## config.mk

```make
export PLATFORM = asap7
export DESIGN_NAME = prog_load_ctrl_flat
export DESIGN_NICKNAME = d
export VERILOG_FILES = /design/src/rtl/prog_load_ctrl_pkg.sv /design/src/rtl/prog_load_ctrl_if.sv /design/src/rtl/prog_load_ctrl_pl_timeout_cnt.sv /design/src/rtl/prog_load_ctrl.sv /design/src/flat_wrapper.sv
export SDC_FILE = /design/constraint.sdc
export NUM_CORES = 1
export LEC_CHECK = 0
export BUFFER_PORTS_ARGS = -buffer_cell BUFx2_ASAP7_75t_R
export CAP_MARGIN = 0
export CORE_MARGIN = 1.5
export CORE_UTILIZATION = 50
export CORNER = BC
export CTS_CLUSTER_DIAMETER = 30
export DETAILED_ROUTE_END_ITERATION = 6
export HOLD_SLACK_MARGIN = 12.0
export PLACE_DENSITY = 0.85
export REMOVE_ABC_BUFFERS = 1
export SYNTH_ARGS = -nofsm -noshare
export SYNTH_HDL_FRONTEND = slang
export SYNTH_HIERARCHICAL = 1
export SYNTH_MINIMUM_KEEP_SIZE = 0
export SYNTH_SLANG_ARGS = --single-unit
```

## constraint.sdc

```tcl
# times in ps, capacitances in fF
create_clock -name clk -period 790 [get_ports clk]
set_input_delay 39.5 -clock clk [delete_from_list [all_inputs] [get_ports clk]]
set_output_delay 39.5 -clock clk [all_outputs]
set_load 3 [all_outputs]
```

## src/rtl/prog_load_ctrl_pkg.sv

```systemverilog
// prog_load_ctrl_pkg: shared state encodings and constants for the program-load sequencer
package prog_load_ctrl_pkg;
    typedef enum logic [2:0] {
        PL_INIT = 3'd0,
        PL_RUN  = 3'd1,
        PL_ARM  = 3'd2,
        PL_LOAD = 3'd3,
        PL_ERR  = 3'd4
    } pl_state_e;
    localparam logic [31:0] ZeroWord = 32'h0;
    localparam int DmemSelBit = 14;
    localparam logic [14:0] WordMax = 15'h7FFF;
    function automatic logic [14:0] sat_inc(input logic [14:0] v);
        return (v == WordMax) ? v : v + 15'd1;
    endfunction
endpackage

```

## src/rtl/prog_load_ctrl_if.sv

```systemverilog
// prog_load_ctrl_if: UART programmer write bus between the programmer (master) and the load sequencer (slave)
interface prog_load_ctrl_if;
    logic        upg_wen_i;
    logic [14:0] upg_adr_i;
    logic [31:0] upg_dat_i;
    logic        upg_done_i;
    logic        upg_rst_o;
    modport master (output upg_wen_i, upg_adr_i, upg_dat_i, upg_done_i, input upg_rst_o);
    modport slave  (input upg_wen_i, upg_adr_i, upg_dat_i, upg_done_i, output upg_rst_o);
endinterface

```

## src/rtl/prog_load_ctrl_pl_timeout_cnt.sv

```systemverilog
// pl_timeout_cnt: clearable up-counter flagging when the count equals a runtime limit
module pl_timeout_cnt #(
    parameter int W = 26
) (
    input  logic         clk,
    input  logic         rst,
    input  logic         clr_i,
    input  logic         en_i,
    input  logic [W-1:0] limit_i,
    output logic         tc_o
);
    logic [W-1:0] cnt_q;
    always_ff @(posedge clk) begin
        if (rst || clr_i) cnt_q <= '0;
        else if (en_i) cnt_q <= cnt_q + W'(1);
    end
    assign tc_o = (cnt_q == limit_i);
endmodule

```

## src/rtl/prog_load_ctrl.sv

```systemverilog
// prog_load_ctrl: switches memories between CPU run and UART upload, routes upload writes, holds CPU reset
module prog_load_ctrl
    import prog_load_ctrl_pkg::*;
#(
    parameter int INIT_CYCLES    = 4,
    parameter int TIMEOUT_CYCLES = 50_000_000,
    parameter int CNT_W          = 26
) (
    input  logic                   clk,
    input  logic                   rst,
    input  logic                   prog_req,
    prog_load_ctrl_if.slave        upg,
    output logic                   kick_off,
    output logic                   inited,
    output logic                   cpu_rst,
    output logic                   imem_we,
    output logic [13:0]            imem_addr,
    output logic [31:0]            imem_din,
    output logic                   dmem_we,
    output logic [13:0]            dmem_addr,
    output logic [31:0]            dmem_din,
    output logic                   load_err,
    output logic [14:0]            imem_words,
    output logic [14:0]            dmem_words
);
    pl_state_e   state_q;
    logic        upg_rst_q, kick_off_q, inited_q, cpu_rst_q, load_err_q;
    logic        imem_we_q, dmem_we_q;
    logic [13:0] imem_addr_q, dmem_addr_q;
    logic [31:0] imem_din_q, dmem_din_q;
    logic [14:0] imem_words_q, dmem_words_q;
    logic        cnt_en, cnt_clr, tc;
    logic [CNT_W-1:0] limit;

    // One counter serves both the INIT settle period and the LOAD idle timeout
    assign cnt_en  = (state_q == PL_INIT) || (state_q == PL_LOAD);
    assign cnt_clr = !cnt_en || ((state_q == PL_LOAD) && (upg.upg_wen_i || upg.upg_done_i));
    assign limit   = (state_q == PL_INIT) ? CNT_W'(INIT_CYCLES - 1) : CNT_W'(TIMEOUT_CYCLES);

    pl_timeout_cnt #(.W(CNT_W)) u_cnt (
        .clk    (clk),
        .rst    (rst),
        .clr_i  (cnt_clr),
        .en_i   (cnt_en),
        .limit_i(limit),
        .tc_o   (tc)
    );

    always_ff @(posedge clk) begin
        if (rst) begin
            state_q      <= PL_INIT;
            upg_rst_q    <= 1'b1;
            kick_off_q   <= 1'b1;
            inited_q     <= 1'b0;
            cpu_rst_q    <= 1'b1;
            load_err_q   <= 1'b0;
            imem_we_q    <= 1'b0;
            dmem_we_q    <= 1'b0;
            imem_addr_q  <= '0;
            dmem_addr_q  <= '0;
            imem_din_q   <= ZeroWord;
            dmem_din_q   <= ZeroWord;
            imem_words_q <= '0;
            dmem_words_q <= '0;
        end else begin
            imem_we_q <= 1'b0;
            dmem_we_q <= 1'b0;
            case (state_q)
                PL_INIT: if (tc) begin
                    state_q   <= PL_RUN;
                    inited_q  <= 1'b1;
                    cpu_rst_q <= 1'b0;
                end
                PL_RUN, PL_ERR: if (prog_req) begin
                    state_q      <= PL_ARM;
                    kick_off_q   <= 1'b0;
                    upg_rst_q    <= 1'b0;
                    inited_q     <= 1'b0;
                    cpu_rst_q    <= 1'b1;
                    load_err_q   <= 1'b0;
                    imem_words_q <= '0;
                    dmem_words_q <= '0;
                end
                PL_ARM: state_q <= PL_LOAD;
                PL_LOAD: begin
                    if (upg.upg_wen_i && upg.upg_adr_i[DmemSelBit]) begin
                        dmem_we_q    <= 1'b1;
                        dmem_addr_q  <= upg.upg_adr_i[13:0];
                        dmem_din_q   <= upg.upg_dat_i;
                        dmem_words_q <= sat_inc(dmem_words_q);
                    end else if (upg.upg_wen_i) begin
                        imem_we_q    <= 1'b1;
                        imem_addr_q  <= upg.upg_adr_i[13:0];
                        imem_din_q   <= upg.upg_dat_i;
                        imem_words_q <= sat_inc(imem_words_q);
                    end
                    // A write coinciding with done still commits; its pulse lands in the first INIT cycle
                    if (upg.upg_done_i) begin
                        state_q    <= PL_INIT;
                        kick_off_q <= 1'b1;
                        upg_rst_q  <= 1'b1;
                    end else if (!upg.upg_wen_i && tc) begin
                        state_q    <= PL_ERR;
                        kick_off_q <= 1'b1;
                        upg_rst_q  <= 1'b1;
                        load_err_q <= 1'b1;
                    end
                end
                default: state_q <= PL_INIT;
            endcase
        end
    end

    assign upg.upg_rst_o = upg_rst_q;
    assign kick_off      = kick_off_q;
    assign inited        = inited_q;
    assign cpu_rst       = cpu_rst_q;
    assign load_err      = load_err_q;
    assign imem_we       = imem_we_q;
    assign dmem_we       = dmem_we_q;
    assign imem_addr     = imem_addr_q;
    assign dmem_addr     = dmem_addr_q;
    assign imem_din      = imem_din_q;
    assign dmem_din      = dmem_din_q;
    assign imem_words    = imem_words_q;
    assign dmem_words    = dmem_words_q;
endmodule
```

## src/flat_wrapper.sv

```systemverilog
// flat-port wrapper written by rule: the top's interface ports become plain ports
module prog_load_ctrl_flat import prog_load_ctrl_pkg::*;
#(
    parameter int INIT_CYCLES    = 4,
    parameter int TIMEOUT_CYCLES = 50_000_000,
    parameter int CNT_W          = 26
)
  (clk, rst, prog_req, kick_off, inited, cpu_rst, imem_we, imem_addr, imem_din, dmem_we, dmem_addr, dmem_din, load_err, imem_words, dmem_words, upg_upg_wen_i, upg_upg_adr_i, upg_upg_dat_i, upg_upg_done_i, upg_upg_rst_o);
  prog_load_ctrl_if upg_i ();
  input  logic clk;
  input  logic rst;
  input  logic prog_req;
  output logic kick_off;
  output logic inited;
  output logic cpu_rst;
  output logic imem_we;
  output logic [13:0] imem_addr;
  output logic [31:0] imem_din;
  output logic dmem_we;
  output logic [13:0] dmem_addr;
  output logic [31:0] dmem_din;
  output logic load_err;
  output logic [14:0] imem_words;
  output logic [14:0] dmem_words;
  input wire logic [$bits(upg_i.upg_wen_i)-1:0] upg_upg_wen_i;
  input wire logic [$bits(upg_i.upg_adr_i)-1:0] upg_upg_adr_i;
  input wire logic [$bits(upg_i.upg_dat_i)-1:0] upg_upg_dat_i;
  input wire logic [$bits(upg_i.upg_done_i)-1:0] upg_upg_done_i;
  output wire logic [$bits(upg_i.upg_rst_o)-1:0] upg_upg_rst_o;
  assign upg_i.upg_wen_i = upg_upg_wen_i;
  assign upg_i.upg_adr_i = upg_upg_adr_i;
  assign upg_i.upg_dat_i = upg_upg_dat_i;
  assign upg_i.upg_done_i = upg_upg_done_i;
  assign upg_upg_rst_o = upg_i.upg_rst_o;
  prog_load_ctrl #(.INIT_CYCLES(INIT_CYCLES), .TIMEOUT_CYCLES(TIMEOUT_CYCLES), .CNT_W(CNT_W)) u_core (.clk(clk), .rst(rst), .prog_req(prog_req), .upg(upg_i), .kick_off(kick_off), .inited(inited), .cpu_rst(cpu_rst), .imem_we(imem_we), .imem_addr(imem_addr), .imem_din(imem_din), .dmem_we(dmem_we), .dmem_addr(dmem_addr), .dmem_din(dmem_din), .load_err(load_err), .imem_words(imem_words), .dmem_words(dmem_words));
endmodule
```

---- After elaboration in Yosys (flattened, before gate mapping) ----
Index checks and enable logic that the tools add are counted.
storage, ports and cells
  register bits after elaboration ......... 157
  output and inout bits ................... 129
  logic and storage cells ................. 86
cells by class
  $add $sub $neg .......................... 3
  eq/ne operators ......................... 17
  multiplexer cells ....................... 27
  bitwise operators ....................... 2
  reduce and logical (&&, ||, !) cells .... 23
operators with widths
  cell                                                                    number
  15-bit 2-to-1 mux                                                       6
  15-bit case mux with 2 select lines                                     2
  15-bit by 1-bit adder with 15-bit output (second input constant)        2
  15-bit equality test (second input constant)                            2
  26-bit by 1-bit adder with 26-bit output (second input constant)        1
  26-bit equality test                                                    1
  26-bit 2-to-1 mux                                                       1
  2-bit inequality test (second input constant)                           8
  3-bit 2-to-1 mux                                                        4
  3-bit case mux with 4 select lines                                      1
  3-bit AND reduction                                                     4
  1-bit 2-to-1 mux                                                        9
  1-bit case mux with 2 select lines                                      4
  4-bit AND reduction                                                     2
  3-bit by 2-bit equality test with 1-bit output (second input constant)  2
  5-bit AND reduction                                                     1
  1-bit logical OR                                                        4
  2-bit nonzero test                                                      2
  2-bit OR reduction                                                      2
  3-bit by 1-bit equality test with 1-bit output (second input constant)  1
  3-bit equality test (second input constant)                             1
  1-bit logical AND                                                       3
  3-bit logical NOT                                                       1
  3-bit inequality test (second input constant)                           1
  other kinds (5)                                                         7

---- Longest topological paths before layout ----
Gate-level depths: netlist of run 1.
  word-level depth ........................ 7
  depth in mapped cells ................... 12
  mapped depth without buffers ............ 11

---- Cells and area by module ----
Netlist of run 1, hierarchy kept.
modules (own cells, without submodules)
  module          times used  cells each  area each (um^2)
  prog_load_ctrl  1           680         85.147
  pl_timeout_cnt  1           208         27.469

---- Least setup slack after synthesis of run 1 ----
No wires, ideal clock.
  path type ............................... register -> register
  start point ............................. register u_core.state_q[2]
  end point ............................... register u_core.state_q[0]
  setup time .............................. 10.1 ps
  arrival time ............................ 348.6 ps
  required time ........................... 779.9 ps
  setup slack ............................. 431.3 ps
  stages on the path, launching flop included .. 13
  buffers on the path ..................... 1
  period minus slack after synthesis ...... 358.7 ps
  path through ............................ DFFHQNx1 BUFx2 AND3x1 INVx1 XOR2x2 AND4x1 AND5x1 AND4x1 NAND2x1 OA211x2 OA21x2 AO21x1 OA211x2
on the way
  word-level cells in the longest chain between the ends .. 6
  elaborated cells between the ends (all ways) .. 14
ends and longest elaborated chain
  element                          RTL line                             RTL
  start, declared                  prog_load_ctrl.sv:26                 pl_state_e state_q;
  start signal, assigned           prog_load_ctrl.sv:51                 state_q <= PL_INIT;
  start signal, assigned           prog_load_ctrl.sv:70                 state_q <= PL_RUN;
  start signal, assigned           prog_load_ctrl.sv:75                 state_q <= PL_ARM;
  3-bit logical NOT *              prog_load_ctrl.sv:38                 assign limit = (state_q == PL_INIT) ? CNT_W'(INIT_CYCLES - 1) : CNT_W'(TIMEOUT_CYCLES);
  26-bit 2-to-1 mux *              prog_load_ctrl.sv:38
  via u_core.limit[0]              prog_load_ctrl.sv:33                 logic [CNT_W-1:0] limit;
  26-bit equality test *           prog_load_ctrl_pl_timeout_cnt.sv:17  assign tc_o = (cnt_q == limit_i);
  via u_core.tc                    prog_load_ctrl.sv:32                 logic cnt_en, cnt_clr, tc;
  1-bit logical AND                prog_load_ctrl.sv:102                end else if (!upg.upg_wen_i && tc) begin
  3-bit inequality test (no line)  n/a
  3-bit AND reduction (no line) *  n/a
Mark *: on every way through the listed nets, which the timed path passes. The rest lies on a longest branch.
A chain may end at the register's enable or synchronous reset.

---- Worst setup path after layout of run 1 ----
  start point ............................. register u_core.state_q[0]
  end point ............................... register u_core.load_err_q, in the netlist u_core/load_err
on the way
  word-level cells in the longest chain between the ends .. 6
  elaborated cells between the ends (all ways) .. 14
ends and longest elaborated chain
  element                          RTL line                             RTL
  3-bit logical NOT                prog_load_ctrl.sv:38
  26-bit 2-to-1 mux                prog_load_ctrl.sv:38
  via u_core.limit[0]              prog_load_ctrl.sv:33
  26-bit equality test             prog_load_ctrl_pl_timeout_cnt.sv:17
  via u_core.tc                    prog_load_ctrl.sv:32
  1-bit logical AND                prog_load_ctrl.sv:102
  2-bit inequality test (no line)  n/a
  4-bit AND reduction (no line)    n/a
  end signal, assigned             prog_load_ctrl.sv:56                 load_err_q <= 1'b0;
  end signal, assigned             prog_load_ctrl.sv:80                 load_err_q <= 1'b0;
  end signal, assigned             prog_load_ctrl.sv:106                load_err_q <= 1'b1;
  end, declared                    prog_load_ctrl.sv:27                 logic upg_rst_q, kick_off_q, inited_q, cpu_rst_q, load_err_q;
The timed path passes the listed nets, and every way through them passes these cells.

==> results of run 1 <==
power by group through the flow:
stage / registers, mW / clock network, mW / logic, mW
after CTS: 0.336 / 0.301 / 0.201
after detailed placement: 0.346 / 0 / 0.189
after global routing: 0.336 / 0.312 / 0.210
after floorplan: 0.344 / 0 / 0.156
final: 0.336 / 0.301 / 0.202
after global placement: 0.345 / 0 / 0.187
routing by layer:
metal  vias to the layer above  track usage
M6                           0            0
M5                           0       0.0237
M4                          93       0.0266
M1                        3500            -
M7                           -            0
M2                        4756        0.224
M3                         672        0.192
per-stage QoR:
step | instances | hold slack (ps) | worst slack (ps) | cell area [um^2] | total power [mW]
after floorplan | 839 | 34.2 | 426 | 108 | 0.500
after global placement | 1131 | 36.6 | 413 | 124 | 0.533
after detailed placement | 1131 | 36.5 | 409 | 124 | 0.535
after CTS | 1258 | 18.4 | 408 | 138 | 0.837
after global routing | 1258 | 13.3 | 394 | 138 | 0.858
final | 1258 | 16.2 | 405 | 138 | 0.839
worst paths after layout:
path                                   startpoint                  end  slack [ps]  cells past startpoint
worst max-delay path            u_core/state_q[0]      u_core/load_err         405                     11
worst min-delay path            upg_upg_dat_i[15]  u_core/imem_din[15]          16                      4
worst max register to register  u_core/state_q[0]      u_core/load_err         405                     11
worst min register to register      u_core/inited        u_core/inited          37                      1
cell type report:
class / instances / share of cell area
clock buffers: 18 / 0.0260
clock inverters: 14 / 0.0246
multi-input cells: 510 / 0.394
repair buffers: 277 / 0.146
flip-flops and latches: 157 / 0.331
tie cells: 16 / 0.00506
inverters: 156 / 0.0494
well taps: 110 / 0.0232
worst max-delay path, stage by stage (launching register included):
cell	delay, ps
DFFHQNx1	64
AND3x1	34
INVx1	56
XOR2x2	42
AND4x1	21
AND5x1	26
AND4x1	31
NAND2x1	8
OA211x2	27
OA21x2	23
OR4x1	29
AOI21x1	9
kinds of logic after synthesis:
| family | Yosys count | share of synthesized area |
|---|---|---|
| flip-flops | 157 | 0.407 |
| buffers and inverters | 220 | 0.109 |
| AO/OA/AOI/OAI | 210 | 0.217 |
| XOR/XNOR | 26 | 0.0372 |
| AND/OR/NAND/NOR | 274 | 0.230 |
| other | 1 | 0.000388 |
synthesized netlist by cell type:
library cell  instances
INVx1               156
AND2x4                1
BUFx3                 4
AND5x1                7
NAND2x1              16
AOI21x1              18
AOI22x1               3
AO22x1                5
OAI22x1               1
XOR2x2               24
NOR2x1               13
TIELOx1               1
AOI221x1              1
OR5x1                13
AND2x2               14
XNOR2x1               1
XNOR2x2               1
OR3x1                37
OR2x4                 1
OR4x2                 1
NOR3x1                5
BUFx6f                7
AO32x1               15
OA31x2                2
AO21x1               19
DFFHQNx1            157
AND4x1               12
BUFx4f                4
OR4x1                26
AO221x1               3
OAI21x1              24
AND5x2                1
OA22x2                4
AND3x1               16
OA211x2             102
OA21x2               13
AND3x2                3
OR2x2               105
BUFx2                49
NAND3x1               1
OR3x2                 2
flip-flops by register name (all words and copies together) (netlist names):
register and flops:
u_core/load_err 1, u_core/kick_off 1, u_core/imem_din 32, u_core/dmem_words 15, u_core/u_cnt/cnt_q 26, u_core/dmem_we 1, u_core/cpu_rst 1, u_core/imem_addr 14
u_core/inited 1, u_core/dmem_addr 14, u_core/imem_words 15, u_core/imem_we 1, u_core/state_q 3, u_core/dmem_din 32
repair_timing:
action | 4_1_cts | 5_1_grt
hold buffers | 95 | 0
endpoints found under the setup margin | 0 | 0
setup buffers | 0 | 0
hold endpoints to repair | 64 | 0
==> results_dict.tcl, run 1 <==
set metrics [dict create \
    detailroute.wirelength.m3_mm 1.29 \
    area.sequential_um2 45.8 \
    power_switching_mw 0.272 \
    nFillCells 965 \
    setup_viol 0 \
    nNetsFinal 1187 \
    tritoncts_num_sinks 157 \
    ys_seq_elements 157 \
    p_int_mw 0.567 \
    highest_clock_rate_mhz 2590 \
    synth.area.top_cells "DFFHQNx1, OA211x2, OR2x2" \
    layout_common_cells "BUFx2, DFFHQNx1, INVx1, OR2x2, OA211x2" \
    ios 181 \
    finalCriticalPeriod_ps 385 \
    weighted_congestion_at_the_end_of_routability_driven_global_placement 0.556 \
    power_per_cell_area_mw_per_mm2 6070 \
    longest_clk_path_bufs 2 \
    via_count_of_the_first_global_routing_pass 8144 \
    synth.cell_area_um2 113 \
    critPathMaxFanout 15 \
    detail_route.wirelength_mm 2.67 \
    remaining_drcs 0 \
    netSwitchingFraction 0.325 \
    start_util 0.507 \
    num_antenna_cells 0 \
    grt_first_pass_wirelength_mm 4.11 \
    yosysWarnings 34 \
    power.share.combinational 0.240 \
    fin_tns_setup_ps 0 \
    ys_types 41 \
    clock_latency_late_sink_ps 66 \
    io_buffers 180 \
    clock-skew-final_ps 8.05 \
    fp.dieArea_um2 324 \
    dp_hpwl_mm 1.78 \
    grt_overflow 0 \
    max-cap-violations 0 \
    final_layout_size_suffix_gt1_frac 0.509 \
    route.detailed.vias_per_inst 7.17 \
    most_frequent_standard_cell_in_the_layout_excluding_fill_and_tap_cells "BUFx2" \
    grt_start_max_net_pins 95 \
    dr_wl_m4_um 278 \
    leakage_power_nw 92.8 \
    route.top_layer_used "M5" \
    power.sequential.fraction 0.400 \
    synth_top_area_share 0.407 \
    required_ps 840 \
    floorplan.die.width_um 18.0 \
    syn_area_per_cell_um2 0.127 \
    power.ir.vdd_worst_uv 1980 \
    tritoncts "done" \
    cp_data_arrival_time_ps 435 \
    final_core_util 0.623 \
    synth_cells 888 \
    power.share.clock 0.359 \
    synth-seq-area-share 0.407 \
    core_area_um2 222 \
    detail_route.first_pass.iterations 4 \
    drt_first_iter_violations 341 \
    worst-slew-pin-transition_ps 245 \
    die_y_um 18.0 \
    post_route_clock_period_utilization 0.488 \
    root_buffer "BUFx4" \
    report.final.hold_viol_count 0 \
    run_status "finished, final reports clean" \
    cts_resized 0 \
    clk_transition_reported_paths_ps 16 \
    drt-m2-wl_mm 1.02 \
    unrepaired_setup_endpoints_after_global_routing "no" \
    slew-limit-headroom 0.236 \
    ant_nets 0 \
    worstHoldPathType "input port to flop" \
    critical_path.endpoint_type "flop" \
    gr-usage-all-layers 0.0959 \
    yosysTopAreaCell "DFFHQNx1" \
    timing_max_transition_violations_final 0 \
    area_growth_syn_to_layout_pct 22.8 \
    multi_input_area_um2 54.6 \
    numCtsBuffers 17 \
    timing.setup.critical_path_class "flop to flop" \
    critPathLaunchType "flop" \
    floorplan.rows 55 \
    route.detailed.wl_per_inst_um 2.12 \
    routed_vias 9021 \
    cts-htree-levels 4 \
]
(Power assumes the default switching activity.)
==> run 2, diff against run 1 <==
==> constraint.sdc (replaced) <==
# times in ps, capacitances in fF
create_clock -name clk -period 390 [get_ports clk]
set_input_delay 19.5 -clock clk [delete_from_list [all_inputs] [get_ports clk]]
set_output_delay 19.5 -clock clk [all_outputs]
set_load 3 [all_outputs]
==> results_dict.tcl, run 2 (same netlist as run 1, synthesis figures left out) <==
set metrics [dict create \
    run_status "finished, final reports clean" \
    ant_nets 0 \
    critPathLaunchType "flop" \
    worstHoldPathType "input port to flop" \
    clk_transition_reported_paths_ps 16 \
    power.total_mw 1.72 \
    nFillCells 891 \
    grt_start_max_net_pins 61 \
    routed_vias 9702 \
    dp_cells 1138 \
    cts-htree-levels 4 \
    critical_path.max_stage_delay_ps 54 \
    nNetsFinal 1270 \
    floorplan.rows 55 \
    most_frequent_standard_cell_in_the_layout_excluding_fill_and_tap_cells "BUFx2" \
    slew-limit-headroom 0.441 \
    crit_family "simple AND/OR/NAND/NOR gates" \
    p_int_mw 1.16 \
    dpl_worst_slack_ps 37.4 \
    worst-slew-pin-transition_ps 179 \
    cts_post_setup_buffers_inserted 0 \
    drt_first_iter_violations 291 \
    stdcell_count 1341 \
    final_layout_size_suffix_gt1_frac 0.542 \
    critPathMaxFanout 11 \
    longest_clk_path_bufs 2 \
    gr-usage-all-layers 0.104 \
    max-cap-violations 0 \
    detail_route.first_pass.iterations 4 \
    dp_hpwl_mm 1.79 \
    start_util 0.507 \
    timing.setup.critical_path_class "flop to flop" \
    power.sequential.fraction 0.389 \
    ios 181 \
    die_y_um 18.0 \
    fin_tns_setup_ps 0 \
    r2r_slack_ps 10 \
    setup_viol 0 \
    leakage_power_nw 98.3 \
    critical_path.n_buffers_inverters 3 \
    area.sequential_um2 45.8 \
    required_ps 446 \
    grt_overflow 0 \
    critical_path.endpoint_type "flop" \
    route.detailed.vias_per_inst 7.23 \
    power.share.clock 0.354 \
    via_count_of_the_first_global_routing_pass 9012 \
    num_antenna_cells 0 \
    clock_latency_late_sink_ps 63 \
    io_buffers 180 \
    post-route-worst-setup-slack_ps 10.5 \
    power_per_cell_area_mw_per_mm2 11900 \
    multi_input_area_um2 54.6 \
    fp.dieArea_um2 324 \
    report.final.hold_viol_count 0 \
    tritoncts "done" \
    root_buffer "BUFx4" \
    power_switching_mw 0.561 \
    core_area_um2 222 \
    cp_data_arrival_time_ps 435 \
    tritoncts_num_sinks 157 \
    numCtsBuffers 17 \
    detail_route.wirelength_mm 2.94 \
    power.share.combinational 0.258 \
    layout_common_cells "BUFx2, DFFHQNx1, INVx1, OR2x2, OA211x2" \
    route.detailed.wl_per_inst_um 2.19 \
    weighted_congestion_at_the_end_of_routability_driven_global_placement 0.553 \
    finalCriticalPeriod_ps 380 \
    floorplan.die.width_um 18.0 \
    highest_clock_rate_mhz 2630 \
    power.ir.vdd_worst_uv 4490 \
    area_growth_syn_to_layout_pct 28.6 \
    grt_first_pass_wirelength_mm 4.46 \
    cp_cell_sequence "AND3x1 -> INVx1 -> XOR2x2 -> AND4x1 -> AND5x1 -> AND4x1 -> NAND2x1 -> OA211x2 -> OA21x2 -> OR4x1 -> BUFx2 -> AOI21x1 -> BUFx2" \
    final_core_util 0.652 \
    unrepaired_setup_endpoints_after_global_routing "no" \
    timing_max_transition_violations_final 0 \
    post_route_clock_period_utilization 0.973 \
    netSwitchingFraction 0.326 \
    clock-skew-final_ps 4.72 \
    remaining_drcs 0 \
    slowest_stage "DFFHQNx1" \
]
## run 2: layer usage
metal	up-vias	GRT usage	wire length (um)
M7	-	0	0
M6	0	0	0
M5	2	0.0261	90
M4	107	0.0253	310
M3	788	0.222	1480
M2	5139	0.227	1050
M1	3666	-	-
## run 2: worst register-to-register path: stages (launching register included)
cell      delay (ps)
DFFHQNx1          54
AND3x1            37
INVx1             44
XOR2x2            37
AND4x1            22
AND5x1            26
AND4x1            31
NAND2x1            8
OA211x2           26
OA21x2            24
OR4x1             28
BUFx2             15
AOI21x1            8
BUFx2             16
## run 2: final cells by class
type | instances | share of cell area
Clock buffer | 18 | 0.0249
Sequential cell | 157 | 0.316
Multi-Input combinational cell | 510 | 0.377
Clock inverter | 14 | 0.0252
Tie cell | 16 | 0.00483
Inverter | 156 | 0.0472
Timing Repair Buffer | 360 | 0.183
Tap cell | 110 | 0.0221
## run 2: power by group through the flow
stage,clock network [mW],logic [mW],registers [mW]
final,0.609,0.444,0.669
after detailed placement,0,0.402,0.690
after global placement,0,0.398,0.690
after CTS,0.611,0.436,0.670
after global routing,0.628,0.459,0.670
after floorplan,0,0.315,0.697
## run 2: final timing paths
| kind | from | to | cells after the start |
|---|---|---|---|
| worst min-delay path | upg_upg_dat_i[29] | u_core/imem_din[29] | 5 |
| worst max-delay path | u_core/state_q[1] | u_core/load_err | 13 |
| worst max register to register | u_core/state_q[1] | u_core/load_err | 13 |
| worst min register to register | u_core/inited | u_core/inited | 1 |
## run 2: stage by stage
stage | hold WS (ps) | instance area [um^2]
2_1_floorplan | 14.2 | 108
3_3_place_gp | 37.6 | 125
3_5_place_dp | 37.5 | 125
4_1_cts | 12.1 | 145
5_1_grt | 11.8 | 145
6_report | 14.2 | 145
## run 2: repair_timing
item | 4_1_cts | 5_1_grt
setup endpoints to repair | 0 | 0
hold buffers | 167 | 4
gates resized for setup | 0 | 0
endpoints found under the hold margin | 112 | 4
